This run uses the ASAP7 PDK with modified .lib files. The gates' delay, capacitance and power values were changed, so the results differ from those of the original ASAP7. The other PDK files (.lef, .gds, wire RC) are unchanged.

--- src/rtl/task_arb_pkg.sv ---
// Shared types and defaults for the task arbiter.
//   state_t      : arbiter FSM state encoding
//   NREQ_DEF     : default number of requesters
//   TMO_CYC_DEF  : default watchdog limit in clk cycles (used only when
//                  TASK_ARB_TIMEOUT_EN is defined)
package task_arb_pkg;

    localparam int NREQ_DEF    = 4;
    localparam int TMO_CYC_DEF = 200;

    typedef enum logic [1:0] {
        ST_IDLE    = 2'd0,
        ST_START   = 2'd1,
        ST_WAIT    = 2'd2,
        ST_RELEASE = 2'd3
    } state_t;

endpackage

--- src/rtl/task_arbiter_if.sv ---
// Handshake bundle between the requesters, the shared worker and the arbiter.
//   req      : per-requester job request level
//   grant    : one-hot owner of the worker
//   ack      : one-cycle completion pulse to the owner
//   err      : one-cycle pulse alongside ack when the job was aborted
//   wk_start : one-cycle start pulse to the worker
//   wk_clr   : one-cycle pulse returning the worker to idle
//   wk_busy  : worker busy status
//   wk_done  : worker done level, held until wk_clr
// slave modport is the arbiter side; master modport drives requests and
// worker status.
interface task_arbiter_if #(
    parameter int NREQ = task_arb_pkg::NREQ_DEF
);
    logic [NREQ-1:0] req;
    logic [NREQ-1:0] grant;
    logic [NREQ-1:0] ack;
    logic            err;
    logic            wk_start;
    logic            wk_clr;
    logic            wk_busy;
    logic            wk_done;

    modport slave (
        input  req, wk_busy, wk_done,
        output grant, ack, err, wk_start, wk_clr
    );

    modport master (
        output req, wk_busy, wk_done,
        input  grant, ack, err, wk_start, wk_clr
    );
endinterface

--- src/rtl/rr_pick.sv ---
// Combinational round-robin picker.
//   req_i   : request vector
//   ptr_i   : index of the last owner; search begins at ptr_i+1 (mod NREQ)
//   win_o   : one-hot winner, all-zero when no request
//   valid_o : any request present
module rr_pick
    import task_arb_pkg::*;
#(
    parameter  int NREQ = NREQ_DEF,
    localparam int PW   = $clog2(NREQ)
) (
    input  logic [NREQ-1:0] req_i,
    input  logic [PW-1:0]   ptr_i,
    output logic [NREQ-1:0] win_o,
    output logic            valid_o
);

    logic [PW-1:0] idx;

    always_comb begin
        win_o   = '0;
        valid_o = 1'b0;
        idx     = '0;
        // Walk NREQ slots starting just after the last owner; the last
        // owner itself is visited last, so it only wins when alone.
        for (int k = 1; k <= NREQ; k++) begin
            idx = PW'((int'(ptr_i) + k) % NREQ);
            if (!valid_o && req_i[idx]) begin
                win_o[idx] = 1'b1;
                valid_o    = 1'b1;
            end
        end
    end

endmodule

--- src/rtl/task_arbiter.sv ---
// Round-robin arbiter sharing one worker among NREQ requesters.
// Ports:
//   clk  : clock, rising edge
//   rst  : asynchronous active-high reset
//   bus  : task_arbiter_if.slave (req/grant/ack/err, worker start/clr/busy/done)
// Optional feature: define TASK_ARB_TIMEOUT_EN to add a watchdog that forces
// release with err=1 after TMO_CYC cycles in WAIT without wk_done. Without
// the macro WAIT waits indefinitely and err is tied low.
//
// state   | meaning
// IDLE    | no owner; arbitrate when worker is idle and not done
// START   | owner latched, wk_start high this cycle
// WAIT    | worker running, waiting for wk_done
// RELEASE | ack to owner and wk_clr to worker this cycle
module task_arbiter
    import task_arb_pkg::*;
#(
    parameter int NREQ    = NREQ_DEF,
    parameter int TMO_CYC = TMO_CYC_DEF
) (
    input  logic          clk,
    input  logic          rst,
    task_arbiter_if.slave bus
);

    localparam int PW = $clog2(NREQ);

    if (NREQ < 2 || NREQ > 8 || TMO_CYC < 2) begin : g_param_check
        $error("task_arbiter: NREQ must be 2..8 and TMO_CYC at least 2");
    end

    state_t          state_q, state_d;
    logic [NREQ-1:0] grant_q, grant_d;
    logic [NREQ-1:0] ack_q, ack_d;
    logic            wk_start_q, wk_start_d;
    logic            wk_clr_q, wk_clr_d;
    logic [PW-1:0]   ptr_q, ptr_d;
    logic [PW-1:0]   owner_idx;
    logic [NREQ-1:0] pick;
    logic            pick_vld;

`ifdef TASK_ARB_TIMEOUT_EN
    localparam int TW = $clog2(TMO_CYC) + 1;
    logic [TW-1:0]   tmo_q, tmo_d;
    logic            err_q, err_d;
`endif

    rr_pick #(.NREQ(NREQ)) u_pick (
        .req_i   (bus.req),
        .ptr_i   (ptr_q),
        .win_o   (pick),
        .valid_o (pick_vld)
    );

    always_comb begin
        owner_idx = '0;
        for (int i = 0; i < NREQ; i++) begin
            if (grant_q[i]) begin
                owner_idx = PW'(i);
            end
        end
    end

    always_comb begin
        state_d    = state_q;
        grant_d    = grant_q;
        ptr_d      = ptr_q;
        ack_d      = '0;
        wk_start_d = 1'b0;
        wk_clr_d   = 1'b0;
`ifdef TASK_ARB_TIMEOUT_EN
        tmo_d      = tmo_q;
        err_d      = 1'b0;
`endif
        unique case (state_q)
            ST_IDLE: begin
                // A done level seen here belongs to a stale job; hold off
                // until the worker has been cleared.
                if (pick_vld && !bus.wk_busy && !bus.wk_done) begin
                    grant_d    = pick;
                    wk_start_d = 1'b1;
                    state_d    = ST_START;
                end
            end
            ST_START: begin
                state_d = ST_WAIT;
`ifdef TASK_ARB_TIMEOUT_EN
                tmo_d   = '0;
`endif
            end
            ST_WAIT: begin
                // Done wins over a coincident timeout.
                if (bus.wk_done) begin
                    state_d  = ST_RELEASE;
                    ack_d    = grant_q;
                    wk_clr_d = 1'b1;
                end
`ifdef TASK_ARB_TIMEOUT_EN
                else if (tmo_q == TW'(TMO_CYC - 1)) begin
                    state_d  = ST_RELEASE;
                    ack_d    = grant_q;
                    wk_clr_d = 1'b1;
                    err_d    = 1'b1;
                end else begin
                    tmo_d = tmo_q + TW'(1);
                end
`endif
            end
            ST_RELEASE: begin
                ptr_d   = owner_idx;
                grant_d = '0;
                state_d = ST_IDLE;
            end
            default: begin
                state_d = ST_IDLE;
            end
        endcase
    end

    always_ff @(posedge clk or posedge rst) begin
        if (rst) begin
            state_q    <= ST_IDLE;
            grant_q    <= '0;
            ack_q      <= '0;
            wk_start_q <= 1'b0;
            wk_clr_q   <= 1'b0;
            ptr_q      <= PW'(NREQ - 1);
        end else begin
            state_q    <= state_d;
            grant_q    <= grant_d;
            ack_q      <= ack_d;
            wk_start_q <= wk_start_d;
            wk_clr_q   <= wk_clr_d;
            ptr_q      <= ptr_d;
        end
    end

`ifdef TASK_ARB_TIMEOUT_EN
    always_ff @(posedge clk or posedge rst) begin
        if (rst) begin
            tmo_q <= '0;
            err_q <= 1'b0;
        end else begin
            tmo_q <= tmo_d;
            err_q <= err_d;
        end
    end

    assign bus.err = err_q;
`else
    assign bus.err = 1'b0;
`endif

    assign bus.grant    = grant_q;
    assign bus.ack      = ack_q;
    assign bus.wk_start = wk_start_q;
    assign bus.wk_clr   = wk_clr_q;

endmodule

--- src/flat_wrapper.sv ---
// flat-port wrapper written by rule: the top's interface ports become plain ports
module task_arbiter_flat import task_arb_pkg::*;
#(
    parameter int NREQ    = NREQ_DEF,
    parameter int TMO_CYC = TMO_CYC_DEF
)
  (clk, rst, bus_req, bus_wk_busy, bus_wk_done, bus_grant, bus_ack, bus_err, bus_wk_start, bus_wk_clr);
  task_arbiter_if #(.NREQ(NREQ)) bus_i ();
  input  logic clk;
  input  logic rst;
  input wire logic [$bits(bus_i.req)-1:0] bus_req;
  input wire logic [$bits(bus_i.wk_busy)-1:0] bus_wk_busy;
  input wire logic [$bits(bus_i.wk_done)-1:0] bus_wk_done;
  output wire logic [$bits(bus_i.grant)-1:0] bus_grant;
  output wire logic [$bits(bus_i.ack)-1:0] bus_ack;
  output wire logic [$bits(bus_i.err)-1:0] bus_err;
  output wire logic [$bits(bus_i.wk_start)-1:0] bus_wk_start;
  output wire logic [$bits(bus_i.wk_clr)-1:0] bus_wk_clr;
  assign bus_i.req = bus_req;
  assign bus_i.wk_busy = bus_wk_busy;
  assign bus_i.wk_done = bus_wk_done;
  assign bus_grant = bus_i.grant;
  assign bus_ack = bus_i.ack;
  assign bus_err = bus_i.err;
  assign bus_wk_start = bus_i.wk_start;
  assign bus_wk_clr = bus_i.wk_clr;
  task_arbiter #(.NREQ(NREQ), .TMO_CYC(TMO_CYC)) u_core (.clk(clk), .rst(rst), .bus(bus_i));
endmodule
--- config.mk ---
export PLATFORM = asap7
export DESIGN_NAME = task_arbiter_flat
export DESIGN_NICKNAME = d
export VERILOG_FILES = /design/src/rtl/task_arb_pkg.sv /design/src/rtl/task_arbiter_if.sv /design/src/rtl/rr_pick.sv /design/src/rtl/task_arbiter.sv /design/src/flat_wrapper.sv
export SDC_FILE = /design/constraint.sdc
export NUM_CORES = 1
export LEC_CHECK = 0
export BC_NLDM_LIB_FILES = /design/modified/asap7sc7p5t_AO_RVT_FF_nldm_211120.lib /design/modified/asap7sc7p5t_INVBUF_RVT_FF_nldm_220122.lib /design/modified/asap7sc7p5t_OA_RVT_FF_nldm_211120.lib /design/modified/asap7sc7p5t_SIMPLE_RVT_FF_nldm_211120.lib /design/modified/asap7sc7p5t_SEQ_RVT_FF_nldm_220123.lib
export CORE_AREA = 2 2 7.3 7.5
export CORNER = BC
export CTS_CLUSTER_SIZE = 25
export DETAILED_ROUTE_END_ITERATION = 10
export DIE_AREA = 0 0 9.3 9.5
export DONT_BUFFER_PORTS = 1
export GPL_TIMING_DRIVEN = 0
export SYNTH_ARGS = -nofsm -noshare
export SYNTH_HDL_FRONTEND = slang
export SYNTH_SLANG_ARGS = --single-unit
--- constraint.sdc ---
# times in ps, capacitances in fF
create_clock -name clk -period 180 [get_ports clk]
set_input_delay 27 -clock clk [delete_from_list [all_inputs] [get_ports clk]]
set_output_delay 27 -clock clk [all_outputs]
set_load 10 [all_outputs]
--- asap7_excerpts/config.mk ---
# From asap7/config.mk (excerpt)
# A value set with ?= is a default, which the design's own settings replace.
export DONT_USE_CELLS          = *x1p*_ASAP7* *xp*_ASAP7*
export DONT_USE_CELLS          += SDF* ICG*
export IO_PLACER_H             ?= M4
export IO_PLACER_V             ?= M5
export MIN_ROUTING_LAYER       ?= M2
export MIN_CLK_ROUTING_LAYER   ?= M4
export MAX_ROUTING_LAYER       ?= M7
--- asap7_excerpts/tech.lef ---
# From asap7/lef/asap7_tech_1x_201209.lef (excerpt)
LAYER M2
  TYPE ROUTING ;
  DIRECTION HORIZONTAL ;
  WIDTH 0.018 ;
  PITCH 0.045 0.036 ;
END M2
LAYER M3
  TYPE ROUTING ;
  DIRECTION VERTICAL ;
  PITCH 0.036 ;
  WIDTH 0.018 ;
END M3
LAYER M4
  TYPE ROUTING ;
  DIRECTION HORIZONTAL ;
  PITCH 0.048 ;
  WIDTH 0.024 ;
END M4
LAYER M5
  TYPE ROUTING ;
  DIRECTION VERTICAL ;
  PITCH 0.048 ;
  WIDTH 0.024 ;
END M5
LAYER M6
  TYPE ROUTING ;
  DIRECTION HORIZONTAL ;
  PITCH 0.064 ;
  WIDTH 0.032 ;
END M6
LAYER M7
  TYPE ROUTING ;
  DIRECTION VERTICAL ;
  PITCH 0.064 ;
  WIDTH 0.032 ;
  TYPE ROUTING ;
  DIRECTION VERTICAL ;
END M7
# From asap7/lef/asap7sc7p5t_28_R_1x_220121a.lef (excerpt)
SITE asap7sc7p5t
  CLASS CORE ;
  SIZE 0.054 BY 0.270 ;
END asap7sc7p5t
--- asap7_excerpts/setRC.tcl ---
# From asap7/setRC.tcl (excerpt)
# kohm/um and fF/um, for estimates until the routed wires are extracted.
set_layer_rc -layer M2 -resistance 4.62311E-02 -capacitance 1.84542E-01
set_layer_rc -layer M3 -resistance 3.63251E-02 -capacitance 1.53955E-01
set_layer_rc -layer M4 -resistance 2.03083E-02 -capacitance 1.89434E-01
set_layer_rc -layer M5 -resistance 1.93005E-02 -capacitance 1.71593E-01
set_layer_rc -layer M6 -resistance 1.18619E-02 -capacitance 1.76146E-01
set_layer_rc -layer M7 -resistance 1.25311E-02 -capacitance 1.47030E-01
set_wire_rc -signal -resistance 3.23151E-02 -capacitance 1.73323E-01
set_wire_rc -clock -resistance 5.13971E-02 -capacitance 1.44549E-01
--- asap7_excerpts/modified/cells.lib ---
/* modified .lib (not the original values) */
/* An excerpt, not the whole library; the values are the modified ones that the flow read. Cells:
   for some kinds of gate, the type with the most instances after synthesis of run 1. Some cells of
   the worst setup path after layout of run 1 are included. Some of that path's arcs have their
   delay table, with only the index points near the path's slews and loads. Further tables are
   examples, with their first few index points only. Units and nominal conditions, the same in each
   file, are given once. Other cells, attributes and tables are omitted. */
/* /design/modified/asap7sc7p5t_AO_RVT_FF_nldm_211120.lib (modified) */
library (asap7sc7p5t_AO_RVT_FF_nldm_211120) {
  delay_model : table_lookup;
  capacitive_load_unit (1,ff);
  leakage_power_unit : "1pW";
  time_unit : "1ps";
  voltage_unit : "1V";
  nom_voltage : 0.77;
  lu_table_template (delay_template_7x7_x1) {
    variable_1 : input_net_transition;
    variable_2 : total_output_net_capacitance;
  }
  cell (AO21x1_ASAP7_75t_R) {
    area : 0.08748;
    leakage_power () {
      value : 114.821;
    }
    pin (Y) {
      direction : output;
      function : "(A1 * A2) + (B)";
      max_capacitance : 46.08;
      timing () {
        related_pin : "A1";
        timing_sense : positive_unate;
        timing_type : combinational;
        cell_rise (delay_template_7x7_x1) {
          index_1 ("5, 10");
          index_2 ("0.72, 1.44");
          values ( \
            "10.7058, 12.6808", \
            "11.4681, 13.4463" \
          );
        }
      }
    }
    pin (A1) {
      direction : input;
      capacitance : 0.638608;
    }
    pin (A2) {
      direction : input;
      capacitance : 0.653198;
    }
    pin (B) {
      direction : input;
      capacitance : 0.653497;
    }
  }
}
/* /design/modified/asap7sc7p5t_INVBUF_RVT_FF_nldm_220122.lib (modified) */
library (asap7sc7p5t_INVBUF_RVT_FF_nldm_211120) {
  lu_table_template (delay_template_7x7_x1) {
    variable_1 : input_net_transition;
    variable_2 : total_output_net_capacitance;
  }
  power_lut_template (power_template_7x7_x1) {
    variable_1 : input_transition_time;
    variable_2 : total_output_net_capacitance;
  }
  cell (BUFx6f_ASAP7_75t_R) {
    area : 0.1458;
    leakage_power () {
      value : 506.204;
    }
    pin (Y) {
      direction : output;
      function : "A";
      max_capacitance : 184.32;
      timing () {
        related_pin : "A";
        timing_sense : positive_unate;
        timing_type : combinational;
        cell_rise (delay_template_7x7_x1) {
          index_1 ("5, 10, 20");
          index_2 ("2.88, 5.76, 11.52");
          values ( \
            "10.6206, 12.2344, 15.025", \
            "12.1174, 13.723, 16.4894", \
            "14.5259, 16.1501, 18.9285" \
          );
        }
      }
    }
    pin (A) {
      direction : input;
      capacitance : 1.02653;
    }
  }
  cell (INVx1_ASAP7_75t_R) {
    area : 0.04374;
    leakage_power () {
      value : 56.426;
    }
    pin (Y) {
      direction : output;
      function : "!A";
      max_capacitance : 46.08;
      timing () {
        related_pin : "A";
        timing_sense : negative_unate;
        timing_type : combinational;
        cell_rise (delay_template_7x7_x1) {
          index_1 ("10, 20, 40");
          index_2 ("5.76, 11.52, 23.04");
          values ( \
            "16.1502, 28.2156, 52.305", \
            "18.9423, 30.9694, 55.0026", \
            "24.4869, 36.7046, 60.8338" \
          );
        }
      }
      internal_power () {
        related_pin : "A";
        rise_power (power_template_7x7_x1) {
          index_1 ("5, 10, 20");
          index_2 ("0.72, 1.44");
          values ( \
            "0.235732, 0.242782", \
            "0.22697, 0.231213", \
            "0.23003, 0.231688" \
          );
        }
      }
    }
    pin (A) {
      direction : input;
      capacitance : 0.60167;
    }
  }
}
/* /design/modified/asap7sc7p5t_OA_RVT_FF_nldm_211120.lib (modified) */
library (asap7sc7p5t_OA_RVT_FF_nldm_211120) {
  lu_table_template (delay_template_7x7_x1) {
    variable_1 : input_net_transition;
    variable_2 : total_output_net_capacitance;
  }
  power_lut_template (power_template_7x7_x1) {
    variable_1 : input_transition_time;
    variable_2 : total_output_net_capacitance;
  }
  cell (OAI21x1_ASAP7_75t_R) {
    area : 0.11664;
    leakage_power () {
      value : 123.626;
    }
    pin (Y) {
      direction : output;
      function : "(!A1 * !A2) + (!B)";
      max_capacitance : 46.08;
      timing () {
        related_pin : "A1";
        timing_sense : negative_unate;
        timing_type : combinational;
        cell_rise (delay_template_7x7_x1) {
          index_1 ("5, 10");
          index_2 ("0.72, 1.44");
          values ( \
            "6.17552, 7.72743", \
            "7.39491, 8.92247" \
          );
        }
      }
      internal_power () {
        related_pin : "B";
        when : "(!A1 * A2)";
        rise_power (power_template_7x7_x1) {
          index_1 ("5, 10, 20");
          index_2 ("0.72, 1.44");
          values ( \
            "0.851829, 0.8683", \
            "0.832095, 0.842034", \
            "0.832331, 0.839874" \
          );
        }
      }
    }
    pin (A1) {
      direction : input;
      capacitance : 1.21443;
    }
    pin (A2) {
      direction : input;
      capacitance : 1.05734;
    }
    pin (B) {
      direction : input;
      capacitance : 1.35131;
    }
  }
}
/* /design/modified/asap7sc7p5t_SIMPLE_RVT_FF_nldm_211120.lib (modified) */
library (asap7sc7p5t_SIMPLE_RVT_FF_nldm_250407) {
  lu_table_template (delay_template_7x7) {
    variable_1 : input_net_transition;
    variable_2 : total_output_net_capacitance;
  }
  cell (AND2x2_ASAP7_75t_R) {
    area : 0.08748;
    cell_leakage_power : 157.19;
    leakage_power () {
      value : 157.19;
    }
    pin (Y) {
      direction : output;
      function : "(A * B)";
      max_capacitance : 92.16;
      timing () {
        related_pin : "A";
        timing_sense : positive_unate;
        timing_type : combinational;
        cell_rise (delay_template_7x7) {
          index_1 ("5, 10, 20");
          index_2 ("1.44, 2.88");
          values ( \
            "11.5812, 13.5643", \
            "12.3543, 14.3354", \
            "13.7338, 15.7255" \
          );
        }
      }
    }
    pin (A) {
      direction : input;
      capacitance : 0.435456;
    }
    pin (B) {
      direction : input;
      capacitance : 0.444298;
    }
  }
  cell (NOR2x1_ASAP7_75t_R) {
    area : 0.08748;
    cell_leakage_power : 100.003;
    leakage_power () {
      value : 100.003;
    }
    pin (Y) {
      direction : output;
      function : "(!A * !B)";
      max_capacitance : 46.08;
      timing () {
        related_pin : "A";
        timing_sense : negative_unate;
        timing_type : combinational;
        cell_rise (delay_template_7x7) {
          index_1 ("5, 10, 20");
          index_2 ("0.72, 1.44, 2.88");
          values ( \
            "6.38392, 8.16131, 11.6376", \
            "7.53061, 9.36473, 12.8585", \
            "9.00791, 11.1947, 15.0768" \
          );
        }
      }
    }
    pin (A) {
      direction : input;
      capacitance : 0.904235;
    }
    pin (B) {
      direction : input;
      capacitance : 0.916478;
    }
  }
  cell (OR2x2_ASAP7_75t_R) {
    area : 0.08748;
    cell_leakage_power : 168.742;
    leakage_power () {
      value : 168.742;
    }
    pin (Y) {
      direction : output;
      function : "(A) + (B)";
      max_capacitance : 92.16;
      timing () {
        related_pin : "A";
        timing_sense : positive_unate;
        timing_type : combinational;
        cell_rise (delay_template_7x7) {
          index_1 ("5, 10, 20");
          index_2 ("1.44, 2.88");
          values ( \
            "11.7126, 13.644", \
            "12.9924, 14.9188", \
            "15.4044, 17.3307" \
          );
        }
      }
    }
    pin (A) {
      direction : input;
      capacitance : 0.43633;
    }
    pin (B) {
      direction : input;
      capacitance : 0.434752;
    }
  }
  cell (TIEHIx1_ASAP7_75t_R) {
    area : 0.04374;
    cell_leakage_power : 1.30592;
    leakage_power () {
      value : 1.30592;
    }
    pin (H) {
      direction : output;
      function : "1";
    }
  }
  cell (XOR2x2_ASAP7_75t_R) {
    area : 0.16038;
    cell_leakage_power : 184.532;
    leakage_power () {
      value : 184.532;
    }
    pin (Y) {
      direction : output;
      function : "(A * !B) + (!A * B)";
      max_capacitance : 92.16;
      timing () {
        related_pin : "A";
        timing_sense : non_unate;
        timing_type : combinational;
        cell_rise (delay_template_7x7) {
          index_1 ("5, 10, 20");
          index_2 ("1.44, 2.88");
          values ( \
            "26.5221, 29.4904", \
            "28.2068, 31.1799", \
            "31.1368, 34.1123" \
          );
        }
      }
    }
    pin (A) {
      direction : input;
      capacitance : 0.796661;
    }
    pin (B) {
      direction : input;
      capacitance : 0.865392;
    }
  }
}
/* /design/modified/asap7sc7p5t_SEQ_RVT_FF_nldm_220123.lib (modified) */
library (asap7sc7p5t_SEQ_RVT_FF_nldm_220123) {
  lu_table_template (delay_template_7x7) {
    variable_1 : input_net_transition;
    variable_2 : total_output_net_capacitance;
  }
  power_lut_template (passive_power_template_7x1) {
    variable_1 : input_transition_time;
  }
  cell (DFFASRHQNx1_ASAP7_75t_R) {
    area : 0.37908;
    leakage_power () {
      value : 289.82;
    }
    pin (QN) {
      direction : output;
      function : "IQN";
      max_capacitance : 46.08;
      timing () {
        related_pin : "CLK";
        timing_sense : non_unate;
        timing_type : rising_edge;
        cell_fall (delay_template_7x7) {
          index_1 ("5, 10, 20, 40");
          index_2 ("0.72, 1.44, 2.88");
          values ( \
            "35.4267, 39.2275, 45.3539", \
            "36.913, 40.7186, 46.8457", \
            "39.6311, 43.4307, 49.5661", \
            "43.6567, 47.4531, 53.5796" \
          );
        }
      }
    }
    pin (CLK) {
      direction : input;
      capacitance : 0.477994;
      internal_power () {
        when : "(!D * !RESETN * !SETN * !QN)";
        rise_power (passive_power_template_7x1) {
          index_1 ("5, 10");
          values ( \
            "0.357915, 0.352736" \
          );
        }
      }
    }
    pin (D) {
      direction : input;
      capacitance : 0.592258;
    }
    pin (RESETN) {
      direction : input;
      capacitance : 0.762764;
    }
    pin (SETN) {
      direction : input;
      capacitance : 1.10624;
    }
    ff (IQN,IQNN) {
      clear : "!SETN";
      clocked_on : "CLK";
      next_state : "!D";
      preset : "!RESETN";
    }
  }
}
Results with the modified .lib:
### Use of the excerpt's cells after synthesis of run 1

Instances and area
* INVx1: count 17, area 0.744 µm²
* DFFASRHQNx1: count 14, area 5.307 µm²
* OAI21x1: count 6, area 0.700 µm²
* BUFx6f: count 4, area 0.583 µm²
* AND2x2: count 4, area 0.350 µm²
* AO21x1: count 4, area 0.350 µm²
* NOR2x1: count 3, area 0.262 µm²
* OR2x2: count 2, area 0.175 µm²
* XOR2x2: count 1, area 0.160 µm²
* TIEHIx1: count 1, area 0.044 µm²
* other types (13): count 21, area 2.172 µm²
* total: count 77, area 10.848 µm²

### Worst setup path after layout of run 1, arc by arc

With extracted wires. A load is pins plus wire; the timer also models wire resistance, so a delay can differ from the table's value at that load.

* path type: register to output
* launch clock arrival: 27.2 ps

Arc by arc
* DFFASRHQNx1: pins CLK -> QN, edge in and out rise -> fall, input wire delay 0.0 ps, input transition 14.8 ps, fanout 3, load capacitance 1.84 fF, cell delay 43.7 ps, arrival at the output 70.9 ps
* INVx1: pins A -> Y, edge in and out fall -> rise, input wire delay 0.1 ps, input transition 21.1 ps, fanout 3, load capacitance 11.55 fF, cell delay 30.1 ps, arrival at the output 101.1 ps

* arrival time: 103.5 ps
* required time: 153.0 ps
* path slack: 49.5 ps

Results with the modified .lib:
==> results of run 1 <==
[cell usage after synthesis, drive strengths merged]
master	instances
OR2	3
OR3	2
TIELO	1
AND2	4
AO221	1
OA211	1
AO21	4
INV	17
AOI21	2
NOR2	4
AO32	2
AO22	2
XOR2	1
AND3	2
AND4	1
DFFASRHQN	14
BUF	8
TIEHI	1
OR4	1
OAI21	6
[layer usage]
layer,part of all wire (%),track usage [%],vias to the layer above
M1,-,-,258
M2,34,5.253,331
M3,45,4.865,35
M4,12,1.359,10
M5,7.8,1.919,0
M6,0,0,0
M7,0,0,-
[final timing paths]
path	cells after the start	from	to
max in group asynchronous	2	rst	u_core.ptr_q[0]$_DFFE_PP1P_
setup reg to reg	5	u_core.state_q[1]$_DFFE_PP0P_	u_core.state_q[0]$_DFFE_PP0P_
hold reg to reg	2	u_core.bus.grant[0]$_DFFE_PP0P_	u_core.bus.grant[0]$_DFFE_PP0P_
setup / recovery	1	u_core.bus.grant[2]$_DFFE_PP0P_	bus_grant[2]
min in group asynchronous	2	rst	u_core.state_q[0]$_DFFE_PP0P_
hold / removal	1	bus_req[3]	u_core.bus.grant[3]$_DFFE_PP0P_
[area by class of cell]
cell class | instances | area [sq um] | area share (%)
flip-flops and latches | 14 | 5.307 | 41.41
multi-input cells | 36 | 3.835 | 29.92
well taps | 38 | 1.108 | 8.646
plain buffers | 8 | 0.8748 | 6.826
inverters | 17 | 0.7436 | 5.802
tie cells | 15 | 0.6561 | 5.119
clock buffers | 3 | 0.2187 | 1.706
repair buffers | 1 | 0.07290 | 0.5688
[power by group through the flow]
| stage | combinational, uW | sequential [uW] | clock, uW |
|---|---|---|---|
| after floorplan | 323 | 191 | 0 |
| after global placement | 340 | 195 | 0 |
| after detailed placement | 342 | 195 | 0 |
| after CTS | 343 | 192 | 59.6 |
| after global routing | 353 | 195 | 62.1 |
| final | 338 | 192 | 58.1 |
[cell families after synthesis]
group | synth area share (%)
buf+inv | 14.92
compound gates | 19.09
simple gates | 14.78
flops | 48.92
other cells | 0.8065
xor+xnor | 1.478
[state kept, by name, indices dropped and copies added, names as in the netlist]
signal,count
u_core.bus.ack,4
u_core.state_q,2
u_core.bus.grant,4
u_core.ptr_q,2
u_core.bus.wk_clr,1
u_core.bus.wk_start,1
[metrics by stage]
stage | hold WS [ps] | power [uW]
finish | 2.437 | 588.4
global route | 0.7096 | 609.9
CTS | 1.820 | 594.5
detailed placement | 30.57 | 537.3
global placement | 29.67 | 534.4
floorplan | 27.09 | 514.2
==> flow_summary.ini, run 1 <==
[worst_setup_path]
critPathLaunchType = flop
critPathKind = reg -> out
slowest_stage = DFFASRHQNx1
crit_buf_inv = 1
slowest_delay_ps = 44
path_max_fanout = 3
cp_top_family = flip-flops
arrival_ps = 103
crit_path_end_kind = output pin
worstPathCellList = INVx1
r2r_setup_slack_ps = 55
cp.required_ps = 153

[routing]
wl_m3_um = 81
wirelength_um = 179
drtPass1Iterations = 3
wire_per_inst_um = 1.356
drtAntennaViolNets = 0
via_per_inst = 4.803
vias = 634
m2Wirelength_um = 61
wl_m4_um = 21
drtIter0Drc = 23
drcViolationCount = 0

[synthesis]
ys_warn_count = 1
synthCells = 77
synth_cell_types = 23
synth_top_cell_area_share_pct = 48.92
syn_area_sq_um = 10.85
ys_seq_area_share_pct = 48.92
synth_largest_area_cell = DFFASRHQNx1
synth.avg_cell_area_sq_um = 0.1409
synthTopCellsByArea = DFFASRHQNx1, INVx1, OAI21x1, BUFx6f, AND2x2
ys_seq_elements = 14

[cells_and_area]
areaGrowthSynthToFinish_pct = 18.14
mostFrequentLayoutCell = INVx1
stdcell_count = 132
diodes = 0
fillers = 156
stdcell_area_sq_um = 12.82
drive_above_1_share_pct = 25.53
final_util_pct = 47.69
final_cell_mix = INVx1, DFFASRHQNx1, TIEHIx1
final_nets = 104

[timing]
min_period_over_period_pct = 72.48
drv_slew = 0
grt_setup_unrepaired = no
setup_viol = 0
slew-limit-headroom_pct = 79.26
tightest_slew_ps = 66.38
min_period_ps = 130.5
tns_ps = 0
fin_skew_ps = 1.852
setup_slack_ps = 49.54
finalHoldViolCount = 0
fmax_ghz = 7.665

[clock_network]
clk_pin_slew_ps = 15
numClockSinks = 14
cts_buffers = 3
cts_tree = done
cts_resized = 0
cts_buffer_depth = 2
h-tree-depth = 1
ctsHoldBuffers = 1
cts_setup_buffers = 0
cts_root_buf = BUFx2
worstSkewPairLatency_ps = 28

[grt]
grt_max_degree = 15
grtUsageTotal_pct = 2.708
grt_pass1_wl_um = 304
grt_pass1_vias = 632
grt_overflow = 0

[floorplanning]
core_sq_um = 26.87
fp.dieW_um = 9.300
std_cell_rows = 19
design.die.area_sq_um = 88.35
io-pin-count = 19
floorplan.initialDensity_pct = 40.37
die_y_um = 9.500

[placed_design]
place_congestion = 0.4806
dpl.hpwl_um = 156.5
port_buffers = 0
dpl_cell_area_sq_um = 12.52
dp.cells = 128
dp_slack_ps = 55.97

[hold_path]
hold_path_class = in -> reg

[power_and_ir_drop]
leakage_uw = 0.008618
p_clk_share_pct = 9.9
power_frac_comb_pct = 57.5
p_seq_share_pct = 32.6
switching_share_pct = 40.96
p_sw_uw = 241.0
p_int_uw = 347.4
p_per_area_nw_per_um2 = 45910
peakVddDrop_uv = 17680

[flow_run]
maxCapViolCount = 0

[run_status]
status = complete, no violations
Power figures use the tool's default switching activity.
==> run 2: changes to the inputs <==
==> constraint.sdc (replaced) <==
# times in ps, capacitances in fF
create_clock -name clk -period 120 [get_ports clk]
set_input_delay 18 -clock clk [delete_from_list [all_inputs] [get_ports clk]]
set_output_delay 18 -clock clk [all_outputs]
set_load 10 [all_outputs]
Results with the modified .lib:
==> run 2 against run 1 <==
  * Sequential power is 52% higher
  * Die area stayed put
  * Flip-flop and latch count stayed put
  * First-iteration DRC count is 8.7% higher
  * Clock skew is 0.29 ps lower
  * Critical path depth is 2 higher
  * Clock-buffer cell count stayed put
  * Non-clock buffer count is 4 higher
  * Critical path type is now reg -> reg
  * Largest cell class unchanged
==> flow_summary.ini, run 2 (synthesis gave the netlist of run 1 again) <==
[run_status]
status = complete, no violations

[floorplanning]
floorplan.initialDensity_pct = 40.37
design.die.area_sq_um = 88.35
std_cell_rows = 19
io-pin-count = 19
fp.dieW_um = 9.300
die_y_um = 9.500
core_sq_um = 26.87

[worst_setup_path]
worstPathCellList = NOR2x1, OA211x2, AOI21x1
arrival_ps = 134
cp_top_family = flip-flops
path_max_fanout = 5
slowest_delay_ps = 50
critPathLaunchType = flop
crit_buf_inv = 0
slowest_stage = DFFASRHQNx1
critPathKind = reg -> reg
crit_path_end_kind = flop
cp.required_ps = 134

[placed_design]
dp.cells = 128
port_buffers = 0
dpl.hpwl_um = 156.5
dpl_cell_area_sq_um = 12.52
place_congestion = 0.4806

[power_and_ir_drop]
peakVddDrop_uv = 27530
p_per_area_nw_per_um2 = 68930
leakage_uw = 0.009323

[timing]
grt_setup_unrepaired = yes
setup_viol = 0
finalHoldViolCount = 0
min_period_over_period_pct = 99.89
tightest_slew_ps = 66.45
fmax_ghz = 8.343
fin_skew_ps = 1.564
slew-limit-headroom_pct = 79.23
drv_slew = 0
min_period_ps = 119.9

[clock_network]
numClockSinks = 14
clk_pin_slew_ps = 15
cts_buffer_depth = 2
cts_tree = done
cts_buffers = 3
h-tree-depth = 1
cts_root_buf = BUFx2
worstSkewPairLatency_ps = 27

[routing]
wire_per_inst_um = 1.360
vias = 652
drtPass1Iterations = 3
wl_m3_um = 85
wl_m4_um = 21
m2Wirelength_um = 63
drtAntennaViolNets = 0
drtIter0Drc = 25
drcViolationCount = 0
via_per_inst = 4.794
wirelength_um = 185

[cells_and_area]
drive_above_1_share_pct = 32.65
areaGrowthSynthToFinish_pct = 21.77
diodes = 0
stdcell_area_sq_um = 13.21
stdcell_count = 136
final_cell_mix = DFFASRHQNx1, TIEHIx1, INVx1
final_nets = 108

[grt]
grt_overflow = 0
grtUsageTotal_pct = 2.763
grt_pass1_vias = 651
grt_max_degree = 15
grt_pass1_wl_um = 311

[flow_run]
maxCapViolCount = 0

[hold_path]
hold_path_class = in -> async
run 2: cell count changes in the layout (fill, tap and decap cells not counted):
cell    change
BUFx3       +4
OR2x4       -1
BUFx6f      -1
BUFx2       +1
INVx1       -4
OR2x6       +1
INVx2       +4
run 2: routing by layer:
layer	up-vias	GRT usage [%]	share of wire (%)
M6	0	0	0
M2	343	5.491	34
M5	0	1.919	7.6
M1	266	-	-
M3	33	4.900	46
M4	10	1.359	11
M7	-	0	0
run 2: cell type report:
class	instances	area, sq um
Fill cell	158	13.66
Clock buffer	3	0.2187
Inverter	17	0.8019
Tie cell	15	0.6561
Multi-Input combinational cell	36	3.893
Buffer	6	0.6707
Sequential cell	14	5.307
Tap cell	38	1.108
Timing Repair Buffer	7	0.5540
run 2: metrics by stage:
step / total power (uW) / setup WS, ps / setup TNS, ps / utilization [%] / hold slack, ps
4_1_cts: 923.4 / 0.08477 / 0 / 49.27 / 1.779
3_5_place_dp: 805.9 / -3.935 / -4.102 / 46.61 / 21.57
5_1_grt: 943.5 / -2.979 / -7.249 / 49.16 / 1.894
6_report: 910.6 / 0.1323 / 0 / 49.16 / 1.435
3_3_place_gp: 801.6 / -3.373 / -3.373 / 46.61 / 20.67
2_1_floorplan: 771.3 / 1.396 / 0 / - / 18.09
run 2: worst paths after layout:
path                                                  from                              end  slack [ps]  cells after the start
max                          u_core.state_q[0]$_DFFE_PP0P_      u_core.ptr_q[0]$_DFFE_PP1P_         0.1                      3
min reg2reg                u_core.bus.grant[0]$_DFFE_PP0P_  u_core.bus.grant[0]$_DFFE_PP0P_          44                      2
min in group clk                               bus_wk_busy    u_core.bus.wk_start$_DFF_PP0_           2                      3
max reg2reg                  u_core.state_q[0]$_DFFE_PP0P_      u_core.ptr_q[0]$_DFFE_PP1P_         0.1                      3
max in group asynchronous                              rst      u_core.ptr_q[0]$_DFFE_PP1P_          86                      2
min                                                    rst      u_core.bus.ack[0]$_DFF_PP0_           1                      2
run 2: where the power goes:
group	switching, uW	internal (uW)
clock	47.1	39.0
sequential	41.0	251
combinational	281	251
run 2: worst register-to-register path: cells and delay by family, from the launching register on:
family / cells / stage delay [ps]
and+or+nand+nor: 1 / 22
AOI/OAI and AO/OA: 2 / 35
DFF: 1 / 50
run 2: what timing repair did:
action,4_1_cts,5_1_grt
hold buffers,4,0
setup buffers,2,1
pin swaps,1,1
endpoints found under the setup margin,6,6
hold endpoints to repair,17,0
resized for setup,4,2
==> run 3: changes to the inputs <==
--- a/config.mk
+++ b/config.mk
@@ -5,12 +5,13 @@
 export SDC_FILE = /design/constraint.sdc
 export NUM_CORES = 1
 export LEC_CHECK = 0
+export ABC_AREA = 1
 export BC_NLDM_LIB_FILES = /design/modified/asap7sc7p5t_AO_RVT_FF_nldm_211120.lib /design/modified/asap7sc7p5t_INVBUF_RVT_FF_nldm_220122.lib /design/modified/asap7sc7p5t_OA_RVT_FF_nldm_211120.lib /design/modified/asap7sc7p5t_SIMPLE_RVT_FF_nldm_211120.lib /design/modified/asap7sc7p5t_SEQ_RVT_FF_nldm_220123.lib
-export CORE_AREA = 2 2 7.3 7.5
+export CORE_AREA = 2 2 8.9 9.1
 export CORNER = BC
 export CTS_CLUSTER_SIZE = 25
 export DETAILED_ROUTE_END_ITERATION = 10
-export DIE_AREA = 0 0 9.3 9.5
+export DIE_AREA = 0 0 10.9 11.1
 export DONT_BUFFER_PORTS = 1
 export GPL_TIMING_DRIVEN = 0
 export SYNTH_ARGS = -nofsm -noshare
Results with the modified .lib:
==> run 3 against run 2 <==
  * Area after synthesis grew 74%
  * Synthesized cell count is 88% higher
  * Maximum frequency is 30% lower
  * Worst setup slack worse by 52 ps
  * Critical endpoint is now u_core.bus.grant[0]$_DFFE_PP0P_
  * The flow now finishes with violations (negative setup slack)
  * First-iteration DRC count down 12%
  * Highest routed layer unchanged
  * Design area is 78% higher
  * Power rose by 78%
==> flow_summary.ini, run 3 <==
[floorplanning]
std_cell_rows = 25
die_y_um = 11.10
fp.dieW_um = 10.90
floorplan.initialDensity_pct = 41.08
design.die.area_sq_um = 121.0
core_sq_um = 45.93
io-pin-count = 19

[timing]
tns_ps = -293.4
tightest_slew_ps = 68.27
min_period_over_period_pct = 142.8
fin_skew_ps = 1.606
holdWs_ps = 0.8140
fmax_ghz = 5.834
setup_viol = 6
drv_slew = 0
min_period_ps = 171.4
grt_setup_unrepaired = yes
slew-limit-headroom_pct = 78.66
setup_slack_ps = -51.42
finalHoldViolCount = 0

[worst_setup_path]
r2r-start = u_core.ptr_q[0]$_DFFE_PP1P_
startpoint = u_core.ptr_q[0]$_DFFE_PP1P_
critPathLaunchType = flop
arrival_ps = 187
critPathKind = reg -> reg
r2r_setup_slack_ps = -51
cp.required_ps = 136
r2r_cells = 10
endpoint = u_core.bus.grant[0]$_DFFE_PP0P_
path_max_fanout = 7
crit_path_end_kind = flop
r2r_end = u_core.bus.grant[0]$_DFFE_PP0P_

[flow_run]
maxCapViolCount = 0

[clock_network]
cts_tree = done
cts_root_buf = BUFx2
h-tree-depth = 1
clk_pin_slew_ps = 17
cts_buffers = 3
numClockSinks = 14
cts_buffer_depth = 2
worstSkewPairLatency_ps = 28

[power_and_ir_drop]
leakage_uw = 0.02635
p_per_area_nw_per_um2 = 68680
peakVddDrop_uv = 10460

[grt]
grt_pass1_wl_um = 552
grt_pass1_vias = 1184
grt_overflow = 0
grtUsageTotal_pct = 3.395
grt_max_degree = 15

[placed_design]
place_congestion = 0.5300
dpl.hpwl_um = 255.4
port_buffers = 0
dpl_cell_area_sq_um = 21.43
dp.cells = 208

[routing]
drtIter0Drc = 22
wl_m3_um = 159
drtPass1Iterations = 2
drcViolationCount = 0
wire_per_inst_um = 1.366
vias = 1162
wirelength_um = 310
wl_m4_um = 18
m2Wirelength_um = 117
drtAntennaViolNets = 0
via_per_inst = 5.119

[synthesis]
synth_common_cells = INVx1, NAND2x1, DFFASRHQNx1, OAI21x1
synth_largest_area_cell = DFFASRHQNx1
yosysMostFrequentCell = INVx1
synth_cell_types = 27
ys_seq_elements = 14
synth_top_cell_area_share_pct = 28.13
ys.flop_type = DFFASRHQNx1
synthArstFlopShare_pct = 100.0
syn_area_sq_um = 18.87
ys_seq_area_share_pct = 28.13
synthTopCellsByArea = DFFASRHQNx1, NAND2x1, NAND3x1, OAI21x1, INVx1
synth.avg_cell_area_sq_um = 0.1301
ys_warn_count = 1
synthCells = 145

[cells_and_area]
diodes = 0
stdcell_count = 227
mostFrequentLayoutCell = INVx1
drive_above_1_share_pct = 36.16
fillers = 260
areaGrowthSynthToFinish_pct = 24.73
final_cell_mix = INVx1, NAND2x1, OAI21x1, DFFASRHQNx1, TIEHIx1
final_nets = 186
stdcell_area_sq_um = 23.53

[run_status]
status = finished, violations left
violations = negative setup slack

[hold_path]
hold_path_class = in -> async
==> run 3: final cells by class <==
class | instances | area (sq um) | share of cell area [%]
tap | 50 | 1.458 | 6.196
tie | 15 | 0.6561 | 2.788
timing repair buffer | 15 | 1.400 | 5.948
multi-input combinational | 90 | 11.47 | 48.76
sequential | 14 | 5.307 | 22.55
clock buffer | 4 | 0.3645 | 1.549
buffer | 8 | 1.356 | 5.762
inverter | 31 | 1.516 | 6.444
==> run 3: how the worst min path moves through the flow <==
stage          from                             to  slack [ps]  cells past startpoint
2_1_floorplan   rst    u_core.bus.ack[0]$_DFF_PP0_          18                      1
3_3_place_gp    rst  u_core.bus.wk_start$_DFF_PP0_          21                      1
3_5_place_dp    rst    u_core.bus.ack[1]$_DFF_PP0_          21                      1
4_1_cts         rst    u_core.bus.ack[1]$_DFF_PP0_         0.9                      2
5_1_grt         rst    u_core.bus.ack[1]$_DFF_PP0_         0.9                      2
6_report        rst    u_core.bus.ack[0]$_DFF_PP0_         0.8                      2
==> run 3: logic make-up (layout without fill, tap and decap cells) <==
| family | Yosys count | after routing | share of synthesized area (%) |
|---|---|---|---|
| DFF | 14 | 14 | 28.13 |
| xor gates and xnor gates | 1 | 1 | 0.8501 |
| other | 2 | 15 | 0.4637 |
| and+or+nand+nor | 71 | 71 | 44.74 |
| buffers and inverters | 39 | 58 | 15.07 |
| AOI/OAI and AO/OA | 18 | 18 | 10.74 |
==> run 3: worst max-delay path, cell delays in order, from the launching register on <==
cell and delay, ps:
DFFASRHQNx1 42, BUFx12 22, BUFx6f 13, NAND3x1 11, NAND2x2 7, NOR2x2 9, NAND3x2 7, OAI21x1 14
BUFx3 17, NAND3x1 6, NAND2x1 8
==> run 3: report_power, final <==
group	leakage, uW	internal [uW]	switching [uW]	total, uW
Sequential	0.00225	232	32.9	264
Combinational	0.0236	594	632	1230
Clock	0.000506	71.9	53.6	126
==> run 3: per-stage QoR <==
| step | worst slack [ps] | total power, uW | util, % |
|---|---|---|---|
| after floorplan | -52.75 | 1293 | - |
| after global placement | -63.27 | 1355 | 46.67 |
| after detailed placement | -63.43 | 1361 | 46.67 |
| after CTS | -51.26 | 1601 | 50.70 |
| after global routing | -58.42 | 1678 | 51.24 |
| final | -51.42 | 1616 | 51.24 |
==> run 3: layer usage <==
| metal | vias to the layer above | part of all wire [%] | global-route usage [%] |
|---|---|---|---|
| M7 | - | 0 | 0 |
| M6 | 0 | 0 | 0 |
| M2 | 621 | 38 | 7.043 |
| M3 | 50 | 51 | 7.181 |
| M1 | 480 | - | - |
| M5 | 0 | 4.5 | 1.434 |
| M4 | 11 | 5.8 | 0.6849 |
==> run 3: what timing repair did <==
item	4_1_cts	5_1_grt
hold buffers	2	0
endpoints found under the hold margin	15	0
resized for setup	6	2
pin swaps	13	1
endpoints found under the setup margin	8	8
setup buffers	11	2
